`config.mk`:
```
export PLATFORM = ihp-sg13g2
export DESIGN_NAME = decode_queue
export DESIGN_NICKNAME = d
export VERILOG_FILES = /design/src/rtl/decode_queue.sv
export SDC_FILE = /design/constraint.sdc
export NUM_CORES = 1
export LEC_CHECK = 0
export BUFFER_PORTS_ARGS = -buffer_cell sg13g2_buf_2
export CORE_MARGIN = 30
export CORE_UTILIZATION = 40
export CTS_CLUSTER_SIZE = 7
export DETAILED_ROUTE_END_ITERATION = 6
export PLACE_DENSITY = 0.58
export SLEW_MARGIN = 5
export SYNTH_ARGS = -nofsm -noshare
export SYNTH_HDL_FRONTEND = slang
export SYNTH_SLANG_ARGS = --single-unit
```
`constraint.sdc`:
```
create_clock -name clk -period 2.9 [get_ports clk]
set_clock_uncertainty 0.1 [all_clocks]
set_input_delay 0.58 -clock clk [delete_from_list [all_inputs] [get_ports clk]]
set_output_delay 0.58 -clock clk [all_outputs]
set_load 0.05 [all_outputs]
```
`src/rtl/decode_queue.sv`:
```
// decode_queue
//   Decode-and-buffer stage in front of execute. Raw instruction words are
//   classified by opcode on the way in. Each word is stored in a small FIFO
//   together with its operation type. Entries are presented to execute over
//   a valid/ready handshake, so fetch stalls and execute stalls stay decoupled.
//
// Parameters
//   DEPTH  FIFO entries (power of two, >= 2)
//   CNT_W  width of the saturating unknown-opcode counter
//
// Ports
//   clk          clock, rising edge
//   rst_n        asynchronous active-low reset
//   flush        synchronous queue clear; highest priority
//   in_valid     in_instr is valid
//   in_instr     raw 32-bit instruction word
//   in_ready     queue can accept a word this cycle (registered state only)
//   out_valid    head entry is valid
//   out_ready    execute consumes the head this cycle
//   out_type     head operation type (feeds operation.operation_type)
//   out_instr    head raw instruction word
//   count        occupancy
//   unknown_cnt  saturating count of accepted unknown-opcode words
module decode_queue #(
   parameter int DEPTH = 4,
   parameter int CNT_W = 16
) (
   input  logic                       clk,
   input  logic                       rst_n,
   input  logic                       flush,
   input  logic                       in_valid,
   input  logic [31:0]                in_instr,
   output logic                       in_ready,
   output logic                       out_valid,
   input  logic                       out_ready,
   output logic [1:0]                 out_type,
   output logic [31:0]                out_instr,
   output logic [$clog2(DEPTH):0]     count,
   output logic [CNT_W-1:0]           unknown_cnt
);

   localparam int PTR_W = $clog2(DEPTH);
   localparam logic [PTR_W:0] FULL_CNT = (PTR_W+1)'(DEPTH);

   localparam logic [1:0] OPERATION_ALU     = 2'd0;
   localparam logic [1:0] OPERATION_MEM     = 2'd1;
   localparam logic [1:0] OPERATION_BRANCH  = 2'd2;
   localparam logic [1:0] OPERATION_UNKNOWN = 2'd3;

   function automatic logic [1:0] classify(input logic [6:0] opcode);
      logic [1:0] t;
      case (opcode)
         7'b0110011, 7'b0010011:             t = OPERATION_ALU;
         7'b0000011, 7'b0100011:             t = OPERATION_MEM;
         7'b1100011, 7'b1101111, 7'b1100111: t = OPERATION_BRANCH;
         default:                            t = OPERATION_UNKNOWN;
      endcase
      return t;
   endfunction

   function automatic logic [CNT_W-1:0] sat_inc(input logic [CNT_W-1:0] v);
      return (&v) ? v : v + 1'b1;
   endfunction

   logic [31:0]      instr_mem [DEPTH];
   logic [1:0]       type_mem  [DEPTH];
   logic [PTR_W-1:0] wr_ptr;
   logic [PTR_W-1:0] rd_ptr;
   logic [1:0]       in_type;
   logic             push;
   logic             pop;

   assign in_type   = classify(in_instr[6:0]);
   assign in_ready  = (count < FULL_CNT);
   assign out_valid = (count != '0);
   assign push      = in_valid && in_ready && !flush;
   assign pop       = out_valid && out_ready && !flush;

   assign out_type  = type_mem[rd_ptr];
   assign out_instr = instr_mem[rd_ptr];

   // Storage: data only, never reset.
   always_ff @(posedge clk) begin
      if (push) begin
         instr_mem[wr_ptr] <= in_instr;
         type_mem[wr_ptr]  <= in_type;
      end
   end

   // Control: pointers, occupancy and unknown-opcode counter.
   // Pointers wrap naturally because DEPTH is a power of two.
   always_ff @(posedge clk or negedge rst_n) begin
      if (!rst_n) begin
         wr_ptr      <= '0;
         rd_ptr      <= '0;
         count       <= '0;
         unknown_cnt <= '0;
      end else begin
         if (flush) begin
            wr_ptr <= '0;
            rd_ptr <= '0;
            count  <= '0;
         end else begin
            if (push) wr_ptr <= wr_ptr + 1'b1;
            if (pop)  rd_ptr <= rd_ptr + 1'b1;
            case ({push, pop})
               2'b10:   count <= count + 1'b1;
               2'b01:   count <= count - 1'b1;
               default: count <= count;
            endcase
         end
         // push is already masked by flush, so a flushed word is not counted
         if (push && (in_type == OPERATION_UNKNOWN))
            unknown_cnt <= sat_inc(unknown_cnt);
      end
   end

endmodule

```
---- Word-level counts from Yosys, hierarchy flattened ----
Memory sizes are Yosys's and may differ from the RTL's.
Cells that the tools add are included.
storage, ports and cells
  memory bits (read-only) ................. 0
  memories ................................ 2
  word-level logic and storage cells ...... 47
  bits in registers ....................... 23
  memory bits (writable) .................. 136
  bits in latches ......................... 0
memories
  memory     words  bits a word  read ports  clocked after memory_dff  write ports  line  source
  instr_mem  4      32           1           0                         1            65    logic [31:0] instr_mem [DEPTH];
  type_mem   4      2            1           0                         1            66    logic [1:0] type_mem [DEPTH];
cells by class
  bitwise logic cells ..................... 1
  magnitude comparators ................... 1
  shifts and indexed selects .............. 0
  multipliers ............................. 0
  muxes and demuxes ....................... 9
  reductions and logical operators ........ 15
  add/subtract/negate cells ............... 5
  eq/ne operators ......................... 10
  div/mod/pow operators ................... 0
operators by type and width
  cell                                                                number
  7-bit == test, second input constant                                3
  16-bit by 1-bit adder with 16-bit output, second input constant     1
  16-bit AND reduction                                                1
  7-bit by 6-bit == test with 1-bit output, second input constant     2
  2-bit 2-to-1 mux                                                    4
  7-bit by 2-bit == test with 1-bit output, second input constant     1
  7-bit by 5-bit == test with 1-bit output, second input constant     1
  2-bit case mux with 3 select lines                                  1
  3-bit case mux with 2 select lines                                  1
  3-bit nonzero test                                                  2
  1-bit logical AND                                                   5
  2-bit by 1-bit adder with 2-bit output, second input constant       2
  2-bit == test, second input constant                                2
  2-bit nonzero test                                                  2
  2-bit OR reduction                                                  2
  3-bit by 1-bit adder with 3-bit output, second input constant       1
  3-bit less-than comparator, second input constant                   1
  3-bit 2-to-1 mux                                                    1
  3-bit OR reduction                                                  1
  3-bit by 1-bit subtractor with 3-bit output, second input constant  1
  2-bit by 1-bit == test with 1-bit output, second input constant     1
  1-bit 2-to-1 mux                                                    2
  2-bit AND reduction                                                 1
  1-bit logical NOT                                                   1
  1-bit inverter                                                      1

---- Longest topological paths before layout ----
Gate-level depths: netlist (run 1).
  depth after elaboration ................. 6
  gate-level depth with buffers ........... 8
  depth with buffers taken out ............ 5

---- Worst setup path after synthesis (run 1) ----
OpenSTA, ideal clock, no wires.
  path type ............................... register -> output
  start ................................... reg rd_ptr[0]
  end ..................................... out out_instr[10]
  required time ........................... 2220 ps
  path slack .............................. 1258 ps
  stages on the path, launching flop included .. 4
  data arrival time ....................... 962 ps
  path buffers ............................ 2
  cell sequence ........................... dfrbpq_1 buf_2 buf_2 mux4_1
between the ends
  word-level cells in the longest chain between the ends .. 1
RTL lines
  item                    line  source
  from (decl)             68    logic [PTR_W-1:0] rd_ptr;
  from (signal assigned)  105   if (pop) rd_ptr <= rd_ptr + 1'b1;
  memory 4 x 32 bit       n/a
  to (decl)               37    output logic [31:0] out_instr,
No other way between the ends.

---- Final worst setup path (run 1) ----
  start ................................... reg rd_ptr[0]
  end ..................................... out out_instr[1]
Same word-level chain as after synthesis.

==> metrics.md, run 1 <==
| Metric | Value |
|---|---|
| Status | finished, violations left |
| Failing checks | max-fanout violations |
| Starting density of the core | 41.0% |
| Register area | around 8000 sq um |
| Synthesis-stage register bit count | between 150 and 200 |
| Synth unique cells | 34 |
| Unrepaired setup endpoints after global routing | no |
| Drt pass-1 iters | 4 |
| Total routed wirelength | around 24,000 um |
| Final slew viol count | 0 |
| Htree depth | 5 |
| Final Non-Filler Cells | 756 |
| Vias/cell | 5.74 |
| First-pass GRT wire length | 36,000 um |
| WHS | approximately 0.19 ns |
| Fmax | approximately 430 MHz |
| Synth top area share | roughly three fifths |
| Die Y | approximately 240 um |
| Hold-fix buffers, CTS | 0 |
| Metal4 usage | 0% |
| Fin nets | between 700 and 800 |
| Initial antenna violation count | 0 |
| Average cell area after synthesis | between 20 and 30 sq um |
| Drc violations | 0 |
| Critical path endpoint category | primary output |
| Worst skew pair latency | roughly 0.37 ns |
| I/O pin cnt | 92 |
| Power Density | 473 nW/um^2 |
| Setup bufs post-CTS | 0 |
| Critical path fanouts, max | 8 |
| Layout Area Growth over Synthesis | 23.3% |
| GR Util Metal3 | under 10% |
| MaxCap Viol Count | 0 |
| Most Crowded Layer GR | Metal2 |
| Root Buffer | buf_8 |
| Post-synth top area cell | dfrbpq_1 |
| GRT Resource Usage Total | 5.51% |
| Commonest non-fill, non-tap cell in the layout | dfrbpq_1 |
| Row count | 47 |
| Synth Instances | approximately 480 |
| Final Cycle Share | about 80% |
| Register area share after synthesis | just under 60% |
| CTS clk-pin slew, worst paths | around 0.03 ns |
| Dpl ws | about 0.73 ns |
| Setup Crit Path Kind | reg2out |
| Pin count of the biggest net entering global routing | 17 |
| IO Port Bufs | between 90 and 100 |
| Worst min path class | reg2reg |
| Routed len/inst | about 31 um |
| Metal2 usage | 13.3% |
| Final Setup Violations | 0 |
| Wire length on Metal4 | approximately 180 um |
| DR vias | 4,341 |
| Fillers | 1,735 |
| Inserted Clock Buffers | 49 |
| TNS Setup | 0 ns |
| 1st-iter DRT viols | 100 |
| Antenna Cells | 0 |
| Max-fanout violation count | 1 |
| Slew @ Worst Pin | 0.451 ns |
| CP required | around 2.2 ns |
| Static Leak | roughly 1100 nW |
| Yosys warns | 1 |
| Commonest cells after routing, fill and taps aside | dfrbpq_1, tiehi, mux2_1 |
| Tot Pwr | slightly below 8 mW |
| CP Data Arrival Time | ~1.6 ns |
| Final Worst Setup Slack | 0.586 ns |
| Peak supply drop | 6340 uV |
| Vias in the first global route | approximately 4,900 |
| Antenna-violating nets left | 0 |
| Final hold vios | 0 |
| Metal2 wire length | 12,700 um |
| Clk sinks | roughly 160 |
| Post-CTS sizing | 0 |
| Core ar. | 32,100 sq um |
| Multi-input gate area | ~4800 sq um |
| Tapcell count | 0 |
| Min Tclk post-route | 2.31 ns |
| Gp weighted congestion | approximately 0.54 |
| Fraction of layout cells with a size suffix above 1 | between 20 and 25% |
| Die width | 241 um |
| Clk buf depth | 3 |
| Synth area leaders | dfrbpq_1, mux2_1, mux4_1 |
| Dpl cells | roughly 710 |
| TritonCTS clock tree | built |
| Critical path startpoint category | flop |
| Metal3 wire len | roughly 11,000 um |
| GR Overflow Total | 0 |
| Die footprint | roughly 58,000 sq um |
| DP Wirelength | roughly 18,000 um |
| Netlist Area Pre-Place | 13,200 sq um |
| Slew headroom | approximately 80% |
final timing paths:
kind                                 from               end  slack (ns)  cells past startpoint
max reg2reg                      count[2]  instr_mem[0][30]        1.22                      5
min reg2reg                type_mem[3][0]    type_mem[3][0]        0.19                      2
max in group asynchronous           rst_n         rd_ptr[0]        1.69                      4
min                        type_mem[3][0]    type_mem[3][0]        0.19                      2
max                             rd_ptr[0]      out_instr[1]        0.59                      3
min in group asynchronous           rst_n   unknown_cnt[10]        0.35                      1
power by group:
group          total [mW]  internal (mW)  switching, mW
Sequential           4.03           3.79          0.233
Combinational        1.30          0.623          0.676
Clock                2.36           1.63          0.723
through the flow:
| step | instance area, sq um | util, % |
|---|---|---|
| after floorplan | 14100 | - |
| after global placement | 14700 | 45.8 |
| after detailed placement | 14700 | 45.8 |
| after CTS | 16200 | 50.5 |
| after global routing | 16200 | 50.5 |
| final | 16200 | 50.5 |
area by class of cell:
type / count / area share (%)
inverters: 9 / 0.302
flip-flops and latches: 159 / 48.0
multi-input cells: 274 / 29.6
clock buffers: 49 / 9.27
repair buffers: 128 / 6.77
tie cells: 136 / 6.08
clock inverters: 1 / 0.0335
synth_stat cells:
library cell  count
a22oi_1           1
and2_1            2
dfrbpq_1        159
inv_1             9
buf_1             6
a21oi_1           7
buf_2             5
buf_8            13
and4_1            1
mux2_1          129
nand2b_2          1
nor2b_2           1
nand2b_1          6
a221oi_1          1
nor2_2            1
nand2_2           2
nor2b_1           2
nor4_1            2
nor2_1           15
xor2_1            2
nand2_1          14
tiehi             1
nand3_1          11
mux4_1           34
a21o_1            2
or2_1             2
nand4_1           5
buf_4             9
nand3b_1          1
xnor2_1          17
nor3_1            4
o21ai_1           6
nor4_2            3
nor3_2            2
metal layers:
| metal | vias up | part of all wire (%) |
|---|---|---|
| Metal1 | 2312 | - |
| Metal3 | 23 | 46 |
| Metal5 | - | 0 |
| Metal4 | 0 | 0.77 |
| Metal2 | 2006 | 54 |
flip-flops by register name, summed over array words and instances (netlist names):
register and flops:
count 3, instr_mem 128, rd_ptr 2, type_mem 8, unknown_cnt 16, wr_ptr 2
critical path: stages (launching register included):
cell and delay (ns):
dfrbpq_1 0.33, buf_1 0.42, mux4_1 0.36, buf_2 0.16
logic make-up after synthesis:
logic type             after synthesis  synth area share [%]
flip-flops                         159                  59.1
AND/OR/NAND/NOR                     75                  5.44
multiplexers                       163                  27.6
other                                1                0.0551
AO/OA/AOI/OAI                       17                  1.28
buffers and inverters               42                  4.37
XOR/XNOR                            19                  2.09
Power figures use the tool's default switching activity.
==> run 2: changes to the inputs <==
--- a/config.mk
+++ b/config.mk
@@ -5,6 +5,7 @@
 export SDC_FILE = /design/constraint.sdc
 export NUM_CORES = 1
 export LEC_CHECK = 0
+export ABC_AREA = 1
 export BUFFER_PORTS_ARGS = -buffer_cell sg13g2_buf_2
 export CORE_MARGIN = 30
 export CORE_UTILIZATION = 40
==> constraint.sdc (replaced) <==
create_clock -name clk -period 2.25 [get_ports clk]
set_clock_uncertainty 0.1 [all_clocks]
set_input_delay 0.45 -clock clk [delete_from_list [all_inputs] [get_ports clk]]
set_output_delay 0.45 -clock clk [all_outputs]
set_load 0.05 [all_outputs]
==> run 2 against run 1 <==
Against the previous run: the flow still finishes with violations (max-fanout violations); sequential power is 46% higher; sequential cell count stayed put; first-iteration DRC count is 95% higher; total power is 53% higher; via count is 38% higher; count of clock-buffer cells in the layout stayed put; global-route usage is 0.27 points higher; wire length is 7.0% higher; die area is 1.5% higher; area after synthesis is 2.0% higher; hold slack worse by 0.055 ns; final area is 4.5% higher; largest power group unchanged.
==> metrics.md, run 2 <==
| Metric | Value |
|---|---|
| Vias in the first global route | 6,263 (+28%) |
| Dpl cells | 1,086 (+54%) |
| Die Y | 243 um (+0.74%) |
| Worst path slowest cell | dfrbpq_1 |
| Pin count of the biggest net entering global routing | 17 (unchanged) |
| Status | finished, violations left |
| Vias/cell | 5.25 (-8.6%) |
| I/O pin cnt | 92 (unchanged) |
| Wire length on Metal4 | 182 um (-0.55%) |
| Synth top area share | 58.0% (-1.1 points) |
| R2R cell count | 12 (+7) |
| Critical path startpoint category | flop |
| Final cell utilization of the core | 51.1% (+0.64 points) |
| Worst min path class | in2reg |
| Antenna-violating nets left | 0 (unchanged) |
| Final hold vios | 0 (unchanged) |
| Max incr delay on CP | 0.26 ns (-0.16 ns) |
| MaxCap Viol Count | 0 (unchanged) |
| Power Density | 694 nW/um^2 (+47%) |
| 1st-iter DRT viols | 195 (+95%) |
| Unrepaired setup endpoints after global routing | no |
| Final Cycle Share | between 90% and 100% |
| Register area share after synthesis | 58.0% (-1.1 points) |
| Slew headroom | 89.2% (+7.2 points) |
| Metal3 wire len | 11,700 um (+7.6%) |
| Root Buffer | buf_8 |
| Netlist Area Pre-Place | 13,400 sq um (+2.0%) |
| CP required | 1.70 ns (-0.52 ns) |
| Regs by FF count | instr_mem x128, unknown_cnt x16, type_mem x8 |
| Layout Area Growth over Synthesis | 26.3% |
| Final Non-Filler Cells | 1,138 (+51%) |
| IO Port Bufs | 91 (unchanged) |
| Drt pass-1 iters | 4 (unchanged) |
| Routed len/inst | 22.3 um (-29%) |
| Reg2reg setup slack | 0.23 ns (-0.99 ns) |
| DP Wirelength | 19,800 um (+9.4%) |
| Clk sinks | 159 (unchanged) |
| Synth unique cells | 22 (-35%) |
| Top FF cell, synth | dfrbpq_1 |
| Worst hold endpoint | rd_ptr[1] |
| Total routed wirelength | 25,400 um (+7.0%) |
| Final Worst Setup Slack | 0.193 ns (-0.393 ns) |
| Min Tclk post-route | 2.06 ns |
| Worst R2R Start | unknown_cnt[0] |
| Fraction of layout cells with a size suffix above 1 | 15.3% (-4.9 points) |
| Tot Pwr | 11.8 mW (+53%) |
| Fin nets | 1,176 (+48%) |
| Setup Crit Path Kind | reg2out |
| Row count | 48 (+2.1%) |
| Slew @ Worst Pin | 0.270 ns (-0.181 ns) |
| Tapcell count | 0 (unchanged) |
| Antenna Cells | 0 (unchanged) |
| Reg with most FFs | instr_mem |
| Top cells by count, synth | a21oi_1, dfrbpq_1, nand2_1, nor2_1, inv_1 |
| Htree depth | 5 (unchanged) |
| Final slew viol count | 0 (unchanged) |
| CP bufs+invs | 4 (+2) |
| TritonCTS clock tree | built |
| WHS | 0.131 ns (-0.0554 ns) |
| Static Leak | 1100 nW (-0.60%) |
| Drc violations | 0 (unchanged) |
| Worst path most repeated cell | buf_1 |
| GR Overflow Total | 0 (unchanged) |
| Final Instance Area | 17,000 sq um (+4.5%) |
| CTS clk-pin slew, worst paths | 0.03 ns (about the same) |
| Failing checks | max-fanout violations |
| Core ar. | 33,200 sq um (+3.2%) |
| Gp weighted congestion | 0.502 (-7.5%) |
| Synth area leaders | dfrbpq_1, a21oi_1, nand2_1 |
| Post-synth top area cell | dfrbpq_1 |
| Critical path fanouts, max | 8 (unchanged) |
| First-pass GRT wire length | 39,800 um (+10%) |
| Hold Startpoint | flush |
| Clk buf depth | 3 (unchanged) |
| Max reg flops | 128 (unchanged) |
| Fillers | 1,952 (+13%) |
| Max-fanout violation count | 1 (unchanged) |
| Worst skew pair latency | 0.36 ns (about the same) |
| RR Endpoint | unknown_cnt[0] |
| Critical path cell sequence | inv_1 -> buf_1 -> buf_1 -> nand2_1 -> a22oi_1 -> buf_2 |
| Final Setup Violations | 0 (unchanged) |
| TNS Setup | 0 ns (unchanged) |
| Max Used Layer | Metal4 |
| Dpl ws | 0.201 ns (-0.527 ns) |
| Peak supply drop | 6470 uV (+2.0%) |
| Most common cell in the netlist | a21oi_1 |
| Inserted Clock Buffers | 49 (unchanged) |
| Critical path's top delay family | buffers and inverters |
| GRT Resource Usage Total | 5.78% (+0.27 points) |
| Worst hold path depth | 2 (unchanged) |
| Synth Instances | 829 (+74%) |
| Initial antenna violation count | 0 (unchanged) |
| Starting density of the core | 40.5% (-0.49 points) |
| CP Data Arrival Time | 1.51 ns (-0.12 ns) |
| Critical path endpoint category | primary output |
| Synthesis-stage register bit count | 159 (unchanged) |
| Dpl cell area | 15,400 sq um (+4.9%) |
| Commonest cells after routing, fill and taps aside | a21oi_1, dfrbpq_1, tiehi |
| Metal2 wire length | 13,500 um (+6.5%) |
| Commonest non-fill, non-tap cell in the layout | a21oi_1 |
| Die footprint | 59,200 sq um (+1.5%) |
| Average cell area after synthesis | 16.2 sq um (-41%) |
| Die width | 243 um (+0.74%) |
| DR vias | 5,971 (+38%) |
| Fmax | between 400 and 500 MHz |
| Yosys warns | 1 (unchanged) |
run 2: cell types whose count changed after synthesis, sizes merged, moves of 33 or more:
cell	before	now
a21oi	7	170
nand2	16	145
mux2	129	8
nor2	16	111
inv	9	56
o21ai	6	45
mux4	34	0
a22oi	1	34
run 2: logic make-up after synthesis:
group | after synthesis | synth area share [%]
AND/OR/NAND/NOR | 290 | 17.0
AO/OA/AOI/OAI | 249 | 17.3
flip-flops | 159 | 58.0
buffers and inverters | 112 | 5.53
XOR/XNOR | 10 | 1.08
multiplexers | 8 | 1.08
other | 1 | 0.0540
run 2: metal layers:
| layer | global-route usage (%) | vias up |
|---|---|---|
| Metal3 | 9.68 | 25 |
| Metal4 | 0 | 0 |
| Metal5 | 0 | - |
| Metal2 | 13.8 | 2582 |
| Metal1 | - | 3364 |
run 2: cell type report:
| class | instances | area, sq um | area share, % |
|---|---|---|---|
| inverters | 56 | 305 | 1.80 |
| tie cells | 136 | 987 | 5.82 |
| repair buffers | 180 | 1480 | 8.75 |
| clock inverters | 1 | 5.44 | 0.0321 |
| multi-input cells | 557 | 4890 | 28.8 |
| flip-flops and latches | 159 | 7790 | 45.9 |
| clock buffers | 49 | 1500 | 8.87 |
run 2: timing repair:
item | in CTS | in global routing
endpoints found under the hold margin | 0 | 0
gates resized for setup | 0 | 1
hold buffers | 0 | 0
setup buffers | 0 | 2
setup endpoints to repair | 0 | 13
run 2: worst max-delay path by stage:
stage              startpoint               to  slack (ns)  cells after the start
2_1_floorplan        count[2]         count[2]        0.19                     11
3_3_place_gp   unknown_cnt[0]  unknown_cnt[12]        0.30                     11
3_5_place_dp   unknown_cnt[0]   unknown_cnt[2]        0.20                     11
4_1_cts             rd_ptr[0]    out_instr[31]        0.09                      6
5_1_grt             rd_ptr[0]    out_instr[27]       0.008                      6
6_report            rd_ptr[0]    out_instr[27]        0.19                      6
run 2: power breakdown:
part | total, mW | switching (mW) | internal (mW)
combinational | 2.87 | 1.93 | 0.939
clock | 3.02 | 0.908 | 2.11
sequential | 5.90 | 0.418 | 5.48
==> run 3: changes to the inputs <==
--- a/config.mk
+++ b/config.mk
@@ -8,10 +8,11 @@
 export ABC_AREA = 1
 export BUFFER_PORTS_ARGS = -buffer_cell sg13g2_buf_2
 export CORE_MARGIN = 30
-export CORE_UTILIZATION = 40
+export CORE_UTILIZATION = 55
 export CTS_CLUSTER_SIZE = 7
 export DETAILED_ROUTE_END_ITERATION = 6
-export PLACE_DENSITY = 0.58
+export HOLD_SLACK_MARGIN = 0.12
+export PLACE_DENSITY = 0.76
 export SLEW_MARGIN = 5
 export SYNTH_ARGS = -nofsm -noshare
 export SYNTH_HDL_FRONTEND = slang
==> run 3 against run 2 <==
Against the previous run: the flow still finishes with violations (max-fanout violations); sequential power rose by 0.8%; via count is 5.1% higher; clock power is essentially flat; hold slack better by 0.034 ns; largest cell class unchanged; count of clock-buffer cells in the layout stayed put; die area decreased by 21%; utilization grew 19 points; critical endpoint is now out_instr[18]; critical path depth did not move; fmax decreased by 5.7%; highest routed layer unchanged; sequential cell count is the same; non-clock buffer count up 3; worst setup slack worse by 0.12 ns.
==> metrics.md, run 3 (synthesized netlist as in run 2, its figures left out) <==
| Metric | Value |
|---|---|
| Status | finished, violations left |
| Failing checks | max-fanout violations |
| Die width | 216 um (-11%) |
| Max-fanout violation count | 1 (unchanged) |
| Wire length on Metal4 | 605 um (+230%) |
| Drt pass-1 iters | 5 (+1) |
| Final hold vios | 0 (unchanged) |
| Starting density of the core | 55.5% (+15 points) |
| Fmax | 459 MHz (-5.7%) |
| Initial antenna violation count | 0 (unchanged) |
| GRT Resource Usage Total | 7.39% (+1.6 points) |
| CP required | 1.70 ns (about the same) |
| Max incr delay on CP | 0.28 ns (+0.02 ns) |
| Total routed wirelength | 26,200 um (+3.4%) |
| Min Tclk post-route | 2.18 ns (+0.124 ns) |
| IO Port Bufs | 91 (unchanged) |
| Setup Crit Path Kind | reg2out |
| WHS | 0.165 ns (+0.0341 ns) |
| First-pass GRT wire length | 41,100 um (+3.3%) |
| Dpl ws | 0.223 ns (+0.0218 ns) |
| 1st-iter DRT viols | 341 (+75%) |
| Peak supply drop | 10,100 uV (+56%) |
| Power Density | 698 nW/um^2 (+0.45%) |
| Regs by FF count | instr_mem x128, unknown_cnt x16, type_mem x8 |
| Inserted Clock Buffers | 49 (unchanged) |
| GR Overflow Total | 0 (unchanged) |
| Critical path endpoint category | primary output |
| Static Leak | 554 nW (-50%) |
| Unrepaired setup endpoints after global routing | yes |
| DR vias | 6,278 (+5.1%) |
| Final Instance Area | 17,000 sq um (+0.34%) |
| Pin count of the biggest net entering global routing | 17 (unchanged) |
| Antenna-violating nets left | 0 (unchanged) |
| Max Used Layer | Metal4 |
| Layout Area Growth over Synthesis | 26.8% |
| Vias in the first global route | 6,303 (+0.64%) |
| Drc violations | 0 (unchanged) |
| Dpl cell area | 15,500 sq um (+0.22%) |
| Htree depth | 5 (unchanged) |
| CP Data Arrival Time | 1.63 ns (+0.12 ns) |
| Routed len/inst | 23.0 um (+3.1%) |
| Max reg flops | 128 (unchanged) |
| Antenna Cells | 0 (unchanged) |
| Final Cycle Share | 96.9% (+5.5 points) |
| Slew @ Worst Pin | 0.269 ns (-0.000311 ns) |
| MaxCap Viol Count | 0 (unchanged) |
| Critical path cell sequence | buf_1 -> buf_1 -> buf_1 -> a21oi_1 -> a22oi_1 -> buf_2 |
| Vias/cell | 5.50 (+4.9%) |
| Core ar. | 24,200 sq um (-27%) |
| Fin nets | 1,179 (+0.26%) |
| Die Y | 216 um (-11%) |
| Die footprint | 46,800 sq um (-21%) |
| Worst min path class | in2async |
| Dpl cells | 1,088 (+0.18%) |
| Fraction of layout cells with a size suffix above 1 | 15.6% (+0.31 points) |
| Worst path slowest cell | dfrbpq_1 |
| Metal2 wire length | 14,700 um (+8.4%) |
| I/O pin cnt | 92 (unchanged) |
| Metal3 wire len | 11,000 um (-5.9%) |
| Worst path most repeated cell | buf_1 |
| Final Worst Setup Slack | 0.0690 ns (-0.124 ns) |
| Critical path startpoint category | flop |
| Critical path fanouts, max | 8 (unchanged) |
| Final Non-Filler Cells | 1,141 (+0.26%) |
| Final Setup Violations | 0 (unchanged) |
| Commonest cells after routing, fill and taps aside | a21oi_1, dfrbpq_1, tiehi |
| Row count | 41 (-15%) |
| CTS clk-pin slew, worst paths | 0.03 ns (about the same) |
| DP Wirelength | 20,000 um (+1.3%) |
| Final slew viol count | 0 (unchanged) |
| Root Buffer | buf_8 |
| Clk sinks | 159 (unchanged) |
| Final cell utilization of the core | 70.4% (+19 points) |
| Gp weighted congestion | 0.517 (+2.9%) |
| Reg with most FFs | instr_mem |
| Clk buf depth | 3 (unchanged) |
| Commonest non-fill, non-tap cell in the layout | a21oi_1 |
| Slew headroom | 89.3% (about the same) |
| Worst skew pair latency | 0.37 ns (about the same) |
| TritonCTS clock tree | built |
| Tapcell count | 0 (unchanged) |
==> run 3: cell types whose count changed in the layout (fill, tap and decap cells not counted) <==
cell and change:
inv_2 +1, buf_8 +1, buf_1 -1, buf_4 +1
buf_2 +1, inv_1 -1, dlygate4sd3_1 +1
==> run 3: area by class of cell <==
class	instances	area, sq um
flip-flops and latches	159	7790
fillers	1156	7150
multi-input cells	557	4890
repair buffers	183	1540
clock buffers	49	1500
tie cells	136	987
inverters	56	307
clock inverters	1	5.44
==> run 3: metal layers <==
metal   track usage, %  up-vias
Metal2            19.4     2792
Metal1               -     3372
Metal3            11.1      114
Metal5               0        -
Metal4          0.0367        0
==> run 3: critical path: cells and delay by family, from the launching register on <==
| kind | cells | cell delay, ns |
|---|---|---|
| AOI/OAI and AO/OA | 2 | 0.24 |
| DFF | 1 | 0.28 |
| buffers and inverters | 4 | 0.74 |
==> run 3: final timing paths <==
| kind | cells after the start | slack, ns | endpoint | from |
|---|---|---|---|---|
| min in group clk | 2 | 0.19 | instr_mem[1][22] | instr_mem[1][22] |
| max in group asynchronous | 3 | 1.41 | wr_ptr[0] | rst_n |
| setup / recovery | 6 | 0.07 | out_instr[18] | rd_ptr[0] |
| hold reg to reg | 2 | 0.19 | instr_mem[1][22] | instr_mem[1][22] |
| setup reg to reg | 12 | 0.19 | unknown_cnt[0] | unknown_cnt[0] |
| hold / removal | 1 | 0.17 | unknown_cnt[8] | rst_n |
==> run 3: timing repair <==
item	CTS	global route
gates resized for setup	0	2
setup buffers	0	2
hold endpoints to repair	1	0
endpoints found under the setup margin	0	21
hold buffers	1	0
==> run 3: stage by stage <==
step / TNS, ns / power (mW)
floorplan: 0 / 7.90
global placement: 0 / 8.78
detailed placement: 0 / 8.89
CTS: 0 / 12.0
global route: -0.0725 / 12.4
finish: 0 / 11.9
==> run 3: report_power, final <==
part | switching (mW) | total (mW) | internal, mW
clock | 0.919 | 3.03 | 2.11
combinational | 1.95 | 2.90 | 0.951
sequential | 0.462 | 5.95 | 5.48
total | 3.33 | 11.9 | 8.54
